File: src/rtl/fwd_pkg.sv
// Shared types for the forwarding / load-use hazard unit: FSM states and
// the shadow-pipeline entry that mirrors one in-flight instruction.
package fwd_pkg;

    localparam int unsigned RD_MAX_W    = 8;
    localparam int unsigned SEL_REGFILE = 0;

    typedef enum logic [1:0] {
        RUN    = 2'd0,
        BUBBLE = 2'd1,
        FREEZE = 2'd2
    } fsm_state_t;

    // rd is stored zero-extended to RD_MAX_W so the struct is parameter-free
    typedef struct packed {
        logic                valid;
        logic                wb;
        logic                load;
        logic [RD_MAX_W-1:0] rd;
    } shadow_entry_t;

endpackage

File: src/rtl/fwd_hazard_unit_if.sv
// ID-stage request / EX-select response bundle between the pipeline and the hazard unit.
interface fwd_hazard_unit_if #(
    parameter int unsigned REG_AW  = 5,
    parameter int unsigned NUM_SRC = 2,
    parameter int unsigned DEPTH   = 3,
    parameter int unsigned CNT_W   = 16
);
    localparam int unsigned SEL_W = $clog2(DEPTH);

    logic                      id_valid_i;
    logic [NUM_SRC*REG_AW-1:0] id_src_i;
    logic [REG_AW-1:0]         id_rd_i;
    logic                      id_wb_i;
    logic                      id_load_i;
    logic                      mem_busy_i;
    logic                      flush_i;
    logic [NUM_SRC*SEL_W-1:0]  fwd_sel_o;
    logic                      stall_o;
    logic [CNT_W-1:0]          fwd_cnt_o;
    logic [CNT_W-1:0]          stall_cnt_o;

    modport master (
        output id_valid_i, id_src_i, id_rd_i, id_wb_i, id_load_i, mem_busy_i, flush_i,
        input  fwd_sel_o, stall_o, fwd_cnt_o, stall_cnt_o
    );

    modport slave (
        input  id_valid_i, id_src_i, id_rd_i, id_wb_i, id_load_i, mem_busy_i, flush_i,
        output fwd_sel_o, stall_o, fwd_cnt_o, stall_cnt_o
    );

endinterface

File: src/rtl/fwd_match.sv
// Priority encoder for one EX operand: returns the youngest shadow entry
// (smallest index >= 1) that will write the operand's register.
module fwd_match
    import fwd_pkg::*;
#(
    parameter int unsigned REG_AW = 5,
    parameter int unsigned DEPTH  = 3,
    parameter int unsigned SEL_W  = 2
) (
    input  shadow_entry_t     entries [DEPTH],
    input  logic [REG_AW-1:0] src,
    output logic [SEL_W-1:0]  sel_c
);

    logic unused_fields;

    // Scan oldest to youngest so the youngest match is the last assignment
    always_comb begin
        sel_c = SEL_W'(SEL_REGFILE);
        if (entries[0].valid) begin
            for (int j = int'(DEPTH) - 1; j >= 1; j--) begin
                if (entries[j].valid && entries[j].wb && (entries[j].rd != '0) &&
                    (entries[j].rd == RD_MAX_W'(src))) begin
                    sel_c = SEL_W'(j);
                end
            end
        end
    end

    always_comb begin
        unused_fields = entries[0].wb ^ (^entries[0].rd);
        for (int j = 0; j < int'(DEPTH); j++) begin
            unused_fields = unused_fields ^ entries[j].load;
        end
    end

endmodule

File: src/rtl/fwd_hazard_unit.sv
// Forwarding-select and load-use stall generator; keeps a shadow of in-flight
// destinations from EX to the last write-back stage plus saturating counters.
module fwd_hazard_unit
    import fwd_pkg::*;
#(
    parameter int unsigned REG_AW  = 5,
    parameter int unsigned NUM_SRC = 2,
    parameter int unsigned DEPTH   = 3,
    parameter int unsigned CNT_W   = 16
) (
    input  logic              clk_i,
    input  logic              rst_i,
    fwd_hazard_unit_if.slave  bus
);

    localparam int unsigned SEL_W = $clog2(DEPTH);

    shadow_entry_t             ent_q [DEPTH];
    logic [NUM_SRC*REG_AW-1:0] ex_src_q;
    fsm_state_t                state_q, state_d, saved_q, saved_d, eff_state;
    logic [CNT_W-1:0]          fwd_cnt_q, stall_cnt_q;
    logic [NUM_SRC*SEL_W-1:0]  fwd_sel_c;
    shadow_entry_t             id_entry;
    logic                      advance, src_hit, hazard_c, stall_c, take_id, any_fwd;

    assign advance  = !bus.mem_busy_i;
    assign take_id  = bus.id_valid_i && !stall_c && !bus.flush_i;
    assign any_fwd  = |fwd_sel_c;
    assign id_entry = '{valid: 1'b1, wb: bus.id_wb_i, load: bus.id_load_i,
                        rd: RD_MAX_W'(bus.id_rd_i)};

    // Load in EX whose destination is read by the instruction in ID
    always_comb begin
        src_hit = 1'b0;
        for (int k = 0; k < int'(NUM_SRC); k++) begin
            if (RD_MAX_W'(bus.id_src_i[k*REG_AW +: REG_AW]) == ent_q[0].rd) begin
                src_hit = 1'b1;
            end
        end
        hazard_c = bus.id_valid_i && ent_q[0].valid && ent_q[0].wb && ent_q[0].load &&
                   (ent_q[0].rd != '0) && src_hit && advance && !bus.flush_i;
    end

    // FREEZE acts as the saved state once busy drops, so no hazard cycle is lost on release
    always_comb begin
        eff_state = (state_q == FREEZE) ? saved_q : state_q;
        state_d   = eff_state;
        saved_d   = saved_q;
        stall_c   = 1'b0;
        if (bus.mem_busy_i) begin
            state_d = FREEZE;
            if (state_q != FREEZE) begin
                saved_d = state_q;
            end
        end else begin
            case (eff_state)
                RUN: begin
                    stall_c = hazard_c;
                    if (hazard_c) begin
                        state_d = BUBBLE;
                    end
                end
                BUBBLE:  state_d = RUN;
                default: state_d = RUN;
            endcase
        end
    end

    for (genvar k = 0; k < int'(NUM_SRC); k++) begin : g_match
        fwd_match #(
            .REG_AW (REG_AW),
            .DEPTH  (DEPTH),
            .SEL_W  (SEL_W)
        ) u_match (
            .entries (ent_q),
            .src     (ex_src_q[k*REG_AW +: REG_AW]),
            .sel_c   (fwd_sel_c[k*SEL_W +: SEL_W])
        );
    end

    always_ff @(posedge clk_i) begin
        if (!rst_i) begin
            for (int j = 0; j < int'(DEPTH); j++) begin
                ent_q[j] <= '0;
            end
            ex_src_q    <= '0;
            state_q     <= RUN;
            saved_q     <= RUN;
            fwd_cnt_q   <= '0;
            stall_cnt_q <= '0;
        end else begin
            state_q <= state_d;
            saved_q <= saved_d;
            if (advance) begin
                ent_q[0] <= take_id ? id_entry : '0;
                for (int j = 1; j < int'(DEPTH); j++) begin
                    ent_q[j] <= ent_q[j-1];
                end
                if (take_id) begin
                    ex_src_q <= bus.id_src_i;
                end
                if (stall_c && (stall_cnt_q != '1)) begin
                    stall_cnt_q <= stall_cnt_q + CNT_W'(1);
                end
                if (any_fwd && (fwd_cnt_q != '1)) begin
                    fwd_cnt_q <= fwd_cnt_q + CNT_W'(1);
                end
            end
        end
    end

    assign bus.fwd_sel_o   = fwd_sel_c;
    assign bus.stall_o     = stall_c;
    assign bus.fwd_cnt_o   = fwd_cnt_q;
    assign bus.stall_cnt_o = stall_cnt_q;

endmodule

File: src/flat_wrapper.sv
// flat-port wrapper written by rule: the top's interface ports become plain ports
module fwd_hazard_unit_flat import fwd_pkg::*;
#(
    parameter int unsigned REG_AW  = 5,
    parameter int unsigned NUM_SRC = 2,
    parameter int unsigned DEPTH   = 3,
    parameter int unsigned CNT_W   = 16
)
  (clk_i, rst_i, bus_id_valid_i, bus_id_src_i, bus_id_rd_i, bus_id_wb_i, bus_id_load_i, bus_mem_busy_i, bus_flush_i, bus_fwd_sel_o, bus_stall_o, bus_fwd_cnt_o, bus_stall_cnt_o);
  fwd_hazard_unit_if #(.REG_AW(REG_AW), .NUM_SRC(NUM_SRC), .DEPTH(DEPTH), .CNT_W(CNT_W)) bus_i ();
  input  logic clk_i;
  input  logic rst_i;
  input wire logic [$bits(bus_i.id_valid_i)-1:0] bus_id_valid_i;
  input wire logic [$bits(bus_i.id_src_i)-1:0] bus_id_src_i;
  input wire logic [$bits(bus_i.id_rd_i)-1:0] bus_id_rd_i;
  input wire logic [$bits(bus_i.id_wb_i)-1:0] bus_id_wb_i;
  input wire logic [$bits(bus_i.id_load_i)-1:0] bus_id_load_i;
  input wire logic [$bits(bus_i.mem_busy_i)-1:0] bus_mem_busy_i;
  input wire logic [$bits(bus_i.flush_i)-1:0] bus_flush_i;
  output wire logic [$bits(bus_i.fwd_sel_o)-1:0] bus_fwd_sel_o;
  output wire logic [$bits(bus_i.stall_o)-1:0] bus_stall_o;
  output wire logic [$bits(bus_i.fwd_cnt_o)-1:0] bus_fwd_cnt_o;
  output wire logic [$bits(bus_i.stall_cnt_o)-1:0] bus_stall_cnt_o;
  assign bus_i.id_valid_i = bus_id_valid_i;
  assign bus_i.id_src_i = bus_id_src_i;
  assign bus_i.id_rd_i = bus_id_rd_i;
  assign bus_i.id_wb_i = bus_id_wb_i;
  assign bus_i.id_load_i = bus_id_load_i;
  assign bus_i.mem_busy_i = bus_mem_busy_i;
  assign bus_i.flush_i = bus_flush_i;
  assign bus_fwd_sel_o = bus_i.fwd_sel_o;
  assign bus_stall_o = bus_i.stall_o;
  assign bus_fwd_cnt_o = bus_i.fwd_cnt_o;
  assign bus_stall_cnt_o = bus_i.stall_cnt_o;
  fwd_hazard_unit #(.REG_AW(REG_AW), .NUM_SRC(NUM_SRC), .DEPTH(DEPTH), .CNT_W(CNT_W)) u_core (.clk_i(clk_i), .rst_i(rst_i), .bus(bus_i));
endmodule
File: config.mk
export PLATFORM = ihp-sg13g2
export DESIGN_NAME = fwd_hazard_unit_flat
export DESIGN_NICKNAME = d
export VERILOG_FILES = /design/src/rtl/fwd_pkg.sv /design/src/rtl/fwd_hazard_unit_if.sv /design/src/rtl/fwd_match.sv /design/src/rtl/fwd_hazard_unit.sv /design/src/flat_wrapper.sv
export SDC_FILE = /design/constraint.sdc
export NUM_CORES = 1
export LEC_CHECK = 0
export BUFFER_PORTS_ARGS = -buffer_cell sg13g2_buf_2
export CORE_MARGIN = 22
export CORE_UTILIZATION = 38
export DETAILED_ROUTE_END_ITERATION = 12
export GPL_TIMING_DRIVEN = 0
export MAX_ROUTING_LAYER = Metal4
export SLEW_MARGIN = 20
export SYNTH_ARGS = -nofsm -noshare
export SYNTH_HDL_FRONTEND = slang
export SYNTH_SLANG_ARGS = --single-unit
File: constraint.sdc
create_clock -name clk_i -period 1.9 [get_ports clk_i]
set_clock_uncertainty 0.15 [all_clocks]
set_input_delay 0.19 -clock clk_i [delete_from_list [all_inputs] [get_ports clk_i]]
set_output_delay 0.19 -clock clk_i [all_outputs]
set_load 0.05 [all_outputs]
==> flow_summary.json, run 1 <==
{
  "dp_hpwl_um": 10300,
  "hp-class": "input pin to register",
  "cp_data_arrival_time_ps": 1890,
  "tap-cell-count": 0,
  "rows": 34,
  "rsz0062_at_grt": "yes",
  "core_area_mm2": 0.0169,
  "muxShareOfSynthArea_pct": 3.02,
  "grt_pass1_vias": 3348,
  "ys.flop_type": "dfrbpq_1",
  "htreeDepth": 4,
  "synth-seq-area-share_pct": 50.4,
  "ant_nets": 0,
  "hold_viol": 0,
  "fin_util_pct": 51.1,
  "violations": "max-fanout violations",
  "ios": 59,
  "synth-xor-area-share_pct": 9.23,
  "synth-warning-count": 1,
  "drt-vias-per-instance": 5.37,
  "fmax_ghz": 0.546,
  "cp-end-kind": "register",
  "wl_metal4_um": 325,
  "die_w_um": 176,
  "relSlewSlack_pct": 88.9,
  "fill_cells": 994,
  "postSynthCellCount": 403,
  "wl_per_cell_um": 22.5,
  "cp_data_required_time_ps": 1960,
  "multi_input_area_mm2": 0.00312,
  "syn_to_final_growth_pct": 30.7,
  "synth_area_leader_cell": "dfrbpq_1",
  "syn_avg_cell_area_um2": 16.4,
  "tightest_slew_ps": 278,
  "worstPathCellList": "or4_1 -> o21ai_1 -> or4_1 -> a21oi_1 -> and2_1 -> buf_2 -> buf_2 -> nor4_2 -> mux2_1",
  "yosys-top-cells-area": "dfrbpq_1, nand2_1, xor2_1",
  "status": "finished, violations left",
  "drv_cap": 0,
  "wl_metal2_um": 7400,
  "grt_use_total_pct": 8.52,
  "grt_max_degree": 17,
  "power_density_mw_per_mm2": 367,
  "clockRootBuffer": "buf_4",
  "synth_top_area_share_pct": 50.4,
  "synth-seq-cells": 68,
  "cp-start-kind": "register",
  "ir_drop_mv": 4.68,
  "cp.buffers_inverters": 2,
  "timing.final.crit_share_pct": 96.4,
  "yosys.area_share.simple_pct": 26.7,
  "regArea_mm2": 0.00333,
  "dr.first_iter.drc_count": 159,
  "placed_cell_area_mm2": 0.00774,
  "portBuffers": 56,
  "leakage_nw": 554,
  "stdcell_area_mm2": 0.00864,
  "worst_path_max_delay_cell": "dfrbpq_1",
  "drc": 0,
  "drv_fanout": 1,
  "die_h_um": 176,
  "setup_tns_ps": 0,
  "slowest_delay_ps": 230,
  "grt_first_pass_wirelength_um": 21400,
  "critical_path.max_fanout": 8,
  "wl_metal3_um": 5780,
  "vias": 3218,
  "start_util_pct": 39.1,
  "final_cell_mix": "dfrbpq_1, tiehi, buf_2",
  "firstDrtPassIters": 4,
  "power.total_mw": 3.17,
  "synth_comb_area_leader": "simple AND/OR/NAND/NOR gates",
  "tritoncts": "done",
  "cts.path.max_buffers": 2,
  "synth_compound_area_share_pct": 7.33,
  "layout.nets": 611,
  "wirelength_um": 13500,
  "antenna_cells": 0,
  "slew_viol_final": 0,
  "finalSetupViolations": 0,
  "synth_cell_types": 35,
  "die_area_mm2": 0.0309,
  "gp_congestion": 0.640,
  "grt_antenna_before_repair": 0,
  "criticalPathCategory": "register to register",
  "grt.overflow.total": 0,
  "cts_buffers": 17,
  "crit_family": "simple AND/OR/NAND/NOR gates",
  "clkTransAtPathRegs_ps": 30,
  "fin_crit_ps": 1830,
  "clock-sinks": 68,
  "clock_latency_ps": 330,
  "synth_area_mm2": 0.00661,
  "drive_gt1_share_pct": 16.7
}
report_power, final:
group / internal [mW] / switching, mW
combinational: 0.0657 / 0.0793
sequential: 1.95 / 0.0113
clock: 0.652 / 0.411
routing by layer:
| layer | share of wire [%] | GRT usage [%] | vias to the layer above |
|---|---|---|---|
| Metal1 | - | - | 1731 |
| Metal2 | 55 | 15.8 | 1432 |
| Metal3 | 43 | 9.47 | 55 |
| Metal4 | 2.4 | 0 | 0 |
| Metal5 | 0 | - | - |
state kept, by name, summed over array words and instances, names as in the netlist:
signal	cells
u_core.state_q	2
u_core.ent_q	22
u_core.bus.stall_cnt_o	16
u_core.ex_src_q	10
u_core.bus.fwd_cnt_o	16
u_core.saved_q	2
what timing repair did:
action	4_1_cts	5_1_grt
endpoints found under the hold margin	18	0
pin swaps	0	5
setup endpoints to repair	2	32
setup buffers	0	7
resized for setup	1	12
hold buffers	18	0
layout make-up:
cell class	count	area share, %
Timing Repair Buffer	100	11.8
Tie cell	68	5.71
Multi-Input combinational cell	305	36.2
Clock inverter	12	0.756
Clock buffer	17	4.54
Sequential cell	68	38.6
Buffer	17	1.72
Inverter	12	0.756
cell families after synthesis:
family | count (synthesis)
simple gates | 200
flops | 68
compound gates | 52
xor+xnor | 42
buf+inv | 29
mux | 11
other cells | 1
worst min-delay path: stages:
cell	delay [ps]
buf_1	80
and2_1	80
mux2_1	110
synthesized netlist by cell type (2+ instances only):
| master | instances |
|---|---|
| dfrbpq_1 | 68 |
| nand2_1 | 61 |
| a21oi_1 | 34 |
| nor2_1 | 32 |
| xor2_1 | 27 |
| and2_1 | 25 |
| nand3_1 | 15 |
| xnor2_1 | 15 |
| nand2b_1 | 14 |
| o21ai_1 | 14 |
| nor4_1 | 13 |
| buf_1 | 12 |
| inv_1 | 12 |
| mux2_1 | 11 |
| nand4_1 | 10 |
| nor3_1 | 10 |
| and3_1 | 4 |
| buf_4 | 3 |
| or4_1 | 3 |
| a22oi_1 | 2 |
| buf_2 | 2 |
| nand3b_1 | 2 |
| nor2b_1 | 2 |
worst paths after layout:
path	start	endpoint	slack, ps	cells past startpoint
max	u_core.ent_q[11]$_SDFFE_PN0N_	u_core.bus.fwd_cnt_o[2]$_SDFFE_PN0P_	70	9
min	rst_i	u_core.bus.fwd_cnt_o[6]$_SDFFE_PN0P_	20	3
max reg2reg	u_core.ent_q[11]$_SDFFE_PN0N_	u_core.bus.fwd_cnt_o[2]$_SDFFE_PN0P_	70	9
min reg2reg	u_core.ent_q[30]$_SDFFE_PN0N_	u_core.ent_q[30]$_SDFFE_PN0N_	140	2
per-stage QoR:
stage                     hold slack, ps  setup WS [ps]  instances
after detailed placement             128          -83.1        545
after global placement               127            103        526
final                               15.3           67.6        599
after global routing                8.24          -17.5        599
after floorplan                      113            126        470
after CTS                           6.23           22.3        592
Power figures use the tool's default switching activity.
==> run 2: changes to the inputs <==
==> constraint.sdc (replaced) <==
create_clock -name clk_i -period 1.9 [get_ports clk_i]
set_clock_uncertainty 0.15 [all_clocks]
set_input_delay 0.285 -clock clk_i [delete_from_list [all_inputs] [get_ports clk_i]]
set_output_delay 0.285 -clock clk_i [all_outputs]
set_load 0.05 [all_outputs]
==> run 2 against run 1 <==
  * The run still ends with max-fanout violations unresolved
  * Worst hold slack improved by 92 ps
  * Combinational power about the same
  * Maximum frequency decreased by 0.11%
  * Sequential power about the same
  * Core utilization decreased by 0.11 points
  * Via count decreased by 0.68%
  * Clock power about the same
  * Critical path depth unchanged
  * Power about the same
  * Critical path type unchanged
  * Critical endpoint unchanged
==> flow_summary.json, run 2 (synthesis gave the netlist of run 1 again) <==
{
  "dp_cells": 545,
  "slowest_delay_ps": 230,
  "ios": 59,
  "cp-end-kind": "register",
  "tightest_slew_ps": 287,
  "finalSetupViolations": 0,
  "use_metal2_pct": 16.0,
  "final_cell_mix": "tiehi, dfrbpq_1, nand2_1, buf_2, a21oi_1",
  "core_area_mm2": 0.0169,
  "hold_viol": 0,
  "tap-cell-count": 0,
  "cp_data_required_time_ps": 1960,
  "worstPathCellList": "or4_1 -> o21ai_1 -> or4_1 -> a21oi_1 -> and2_1 -> buf_2 -> buf_2 -> nor4_2 -> mux2_1",
  "die_h_um": 176,
  "p_sw_uw": 502,
  "setup_tns_ps": 0,
  "power.share.clock_pct": 33.5,
  "start_util_pct": 39.1,
  "portBuffers": 56,
  "multi_input_area_mm2": 0.00312,
  "violations": "max-fanout violations",
  "p_comb_share_pct": 4.5,
  "gp_congestion": 0.640,
  "fin_crit_ps": 1830,
  "drv_fanout": 1,
  "dp_hpwl_um": 10300,
  "die_w_um": 176,
  "clock-sinks": 68,
  "largest_reg_flops": 22,
  "rsz0062_at_grt": "yes",
  "syn_to_final_growth_pct": 30.4,
  "vias": 3196,
  "fmax_ghz": 0.545,
  "cp.buffers_inverters": 2,
  "criticalPathCategory": "register to register",
  "metal3_usage_pct": 9.36,
  "ir_drop_mv": 4.68,
  "timing.final.crit_share_pct": 96.5,
  "grtUsagemetal4_pct": 0,
  "slew_viol_final": 0,
  "drc": 0,
  "fill_cells": 992,
  "firstDrtPassIters": 4,
  "finalNonFillerCells": 596,
  "die_area_mm2": 0.0309,
  "grt.overflow.total": 0,
  "r2r-start": "u_core.ent_q[11]$_SDFFE_PN0N_",
  "final.setup.worst_slack_ps": 65.6,
  "antenna_cells": 0,
  "p_int_mw": 2.67,
  "drt-vias-per-instance": 5.36,
  "reg2reg_to": "u_core.bus.fwd_cnt_o[2]$_SDFFE_PN0P_",
  "status": "finished, violations left",
  "pre_cts_ws_ps": -178,
  "power_frac_seq_pct": 61.9,
  "reg2regPathDepth": 9,
  "critical_path.max_fanout": 8,
  "worst_path_max_delay_cell": "dfrbpq_1",
  "tritoncts": "done",
  "grt_max_degree": 17,
  "dr.first_iter.drc_count": 156,
  "ant_nets": 0,
  "relSlewSlack_pct": 88.5,
  "cp_data_arrival_time_ps": 1900,
  "hp-class": "input pin to register",
  "wirelength_um": 13600,
  "clockRootBuffer": "buf_4",
  "p_sw_share_pct": 15.8,
  "min_to": "u_core.bus.fwd_cnt_o[6]$_SDFFE_PN0P_",
  "layout.nets": 608,
  "cp-start-kind": "register",
  "regArea_mm2": 0.00333,
  "grt.busiest_layer": "Metal2",
  "largest-register": "u_core.ent_q",
  "drv_cap": 0,
  "final_common_cell": "tiehi",
  "grt_first_pass_wirelength_um": 21500,
  "power_density_mw_per_mm2": 368,
  "cts_buffers": 17,
  "power.total_mw": 3.17,
  "reg2reg_slack_ps": 70,
  "cts.path.max_buffers": 2,
  "grt_antenna_before_repair": 0,
  "worstHoldStart": "rst_i",
  "grt_use_total_pct": 8.55,
  "htreeDepth": 4,
  "drive_gt1_share_pct": 16.9,
  "leakage_nw": 555,
  "clkTransAtPathRegs_ps": 30,
  "grt_pass1_vias": 3333,
  "crit_family": "simple AND/OR/NAND/NOR gates",
  "rows": 34,
  "hold_ws_ps": 108,
  "hold_depth": 3,
  "wl_per_cell_um": 22.8,
  "clock_latency_ps": 330
}
==> run 2: worst min-delay path, cell delays in order <==
cell and delay, ps:
buf_1 80, and2_1 80, mux2_1 110
==> run 2: stage by stage <==
step / util [%] / cell area, µm²
after floorplan: - / 7090
after global placement: 45.0 / 7600
after detailed placement: 45.8 / 7740
after CTS: 50.2 / 8490
after global routing: 51.0 / 8620
final: 51.0 / 8620
==> run 2: final cells by class <==
class / instances / share of cell area (%)
buffer: 17 / 1.73
clock buffer: 17 / 4.55
clock inverter: 12 / 0.758
inverter: 12 / 0.758
multi-input combinational: 305 / 36.3
sequential: 68 / 38.7
tie: 68 / 5.73
timing repair buffer: 97 / 11.5
==> run 2: how the worst max path moves through the flow <==
| stage | start | to | cells past startpoint |
|---|---|---|---|
| after detailed placement | bus_mem_busy_i | u_core.ex_src_q[7]$_SDFFE_PN0P_ | 11 |
| after floorplan | bus_mem_busy_i | u_core.ex_src_q[7]$_SDFFE_PN0P_ | 9 |
| final | u_core.ent_q[11]$_SDFFE_PN0N_ | u_core.bus.fwd_cnt_o[2]$_SDFFE_PN0P_ | 9 |
| after global placement | u_core.ent_q[11]$_SDFFE_PN0N_ | u_core.bus.fwd_cnt_o[10]$_SDFFE_PN0P_ | 8 |
| after global routing | bus_mem_busy_i | u_core.bus.stall_cnt_o[11]$_SDFFE_PN0P_ | 12 |
| after CTS | u_core.ent_q[26]$_SDFFE_PN0N_ | bus_stall_o | 5 |
==> run 2: power by group through the flow <==
| stage | Combinational, mW | Clock, mW | Sequential [mW] |
|---|---|---|---|
| 6_report | 0.144 | 1.06 | 1.97 |
| 5_1_grt | 0.160 | 1.15 | 1.97 |
| 4_1_cts | 0.138 | 1.09 | 1.96 |
| 3_5_place_dp | 0.117 | 0 | 1.99 |
| 3_3_place_gp | 0.107 | 0 | 1.98 |
| 2_1_floorplan | 0.0732 | 0 | 1.98 |
==> run 2: per-layer routing <==
metal	share of wire, %	routed length (µm)
Metal2	56	7590
Metal4	1.7	224
Metal3	42	5760
Metal5	0	0
==> run 2: what timing repair did <==
action                                  4_1_cts  5_1_grt
pin swaps                                     0        5
endpoints found under the setup margin        2       37
setup buffers                                 0        5
hold buffers                                 17        0
hold endpoints to repair                     17        0
resized for setup                             1       11
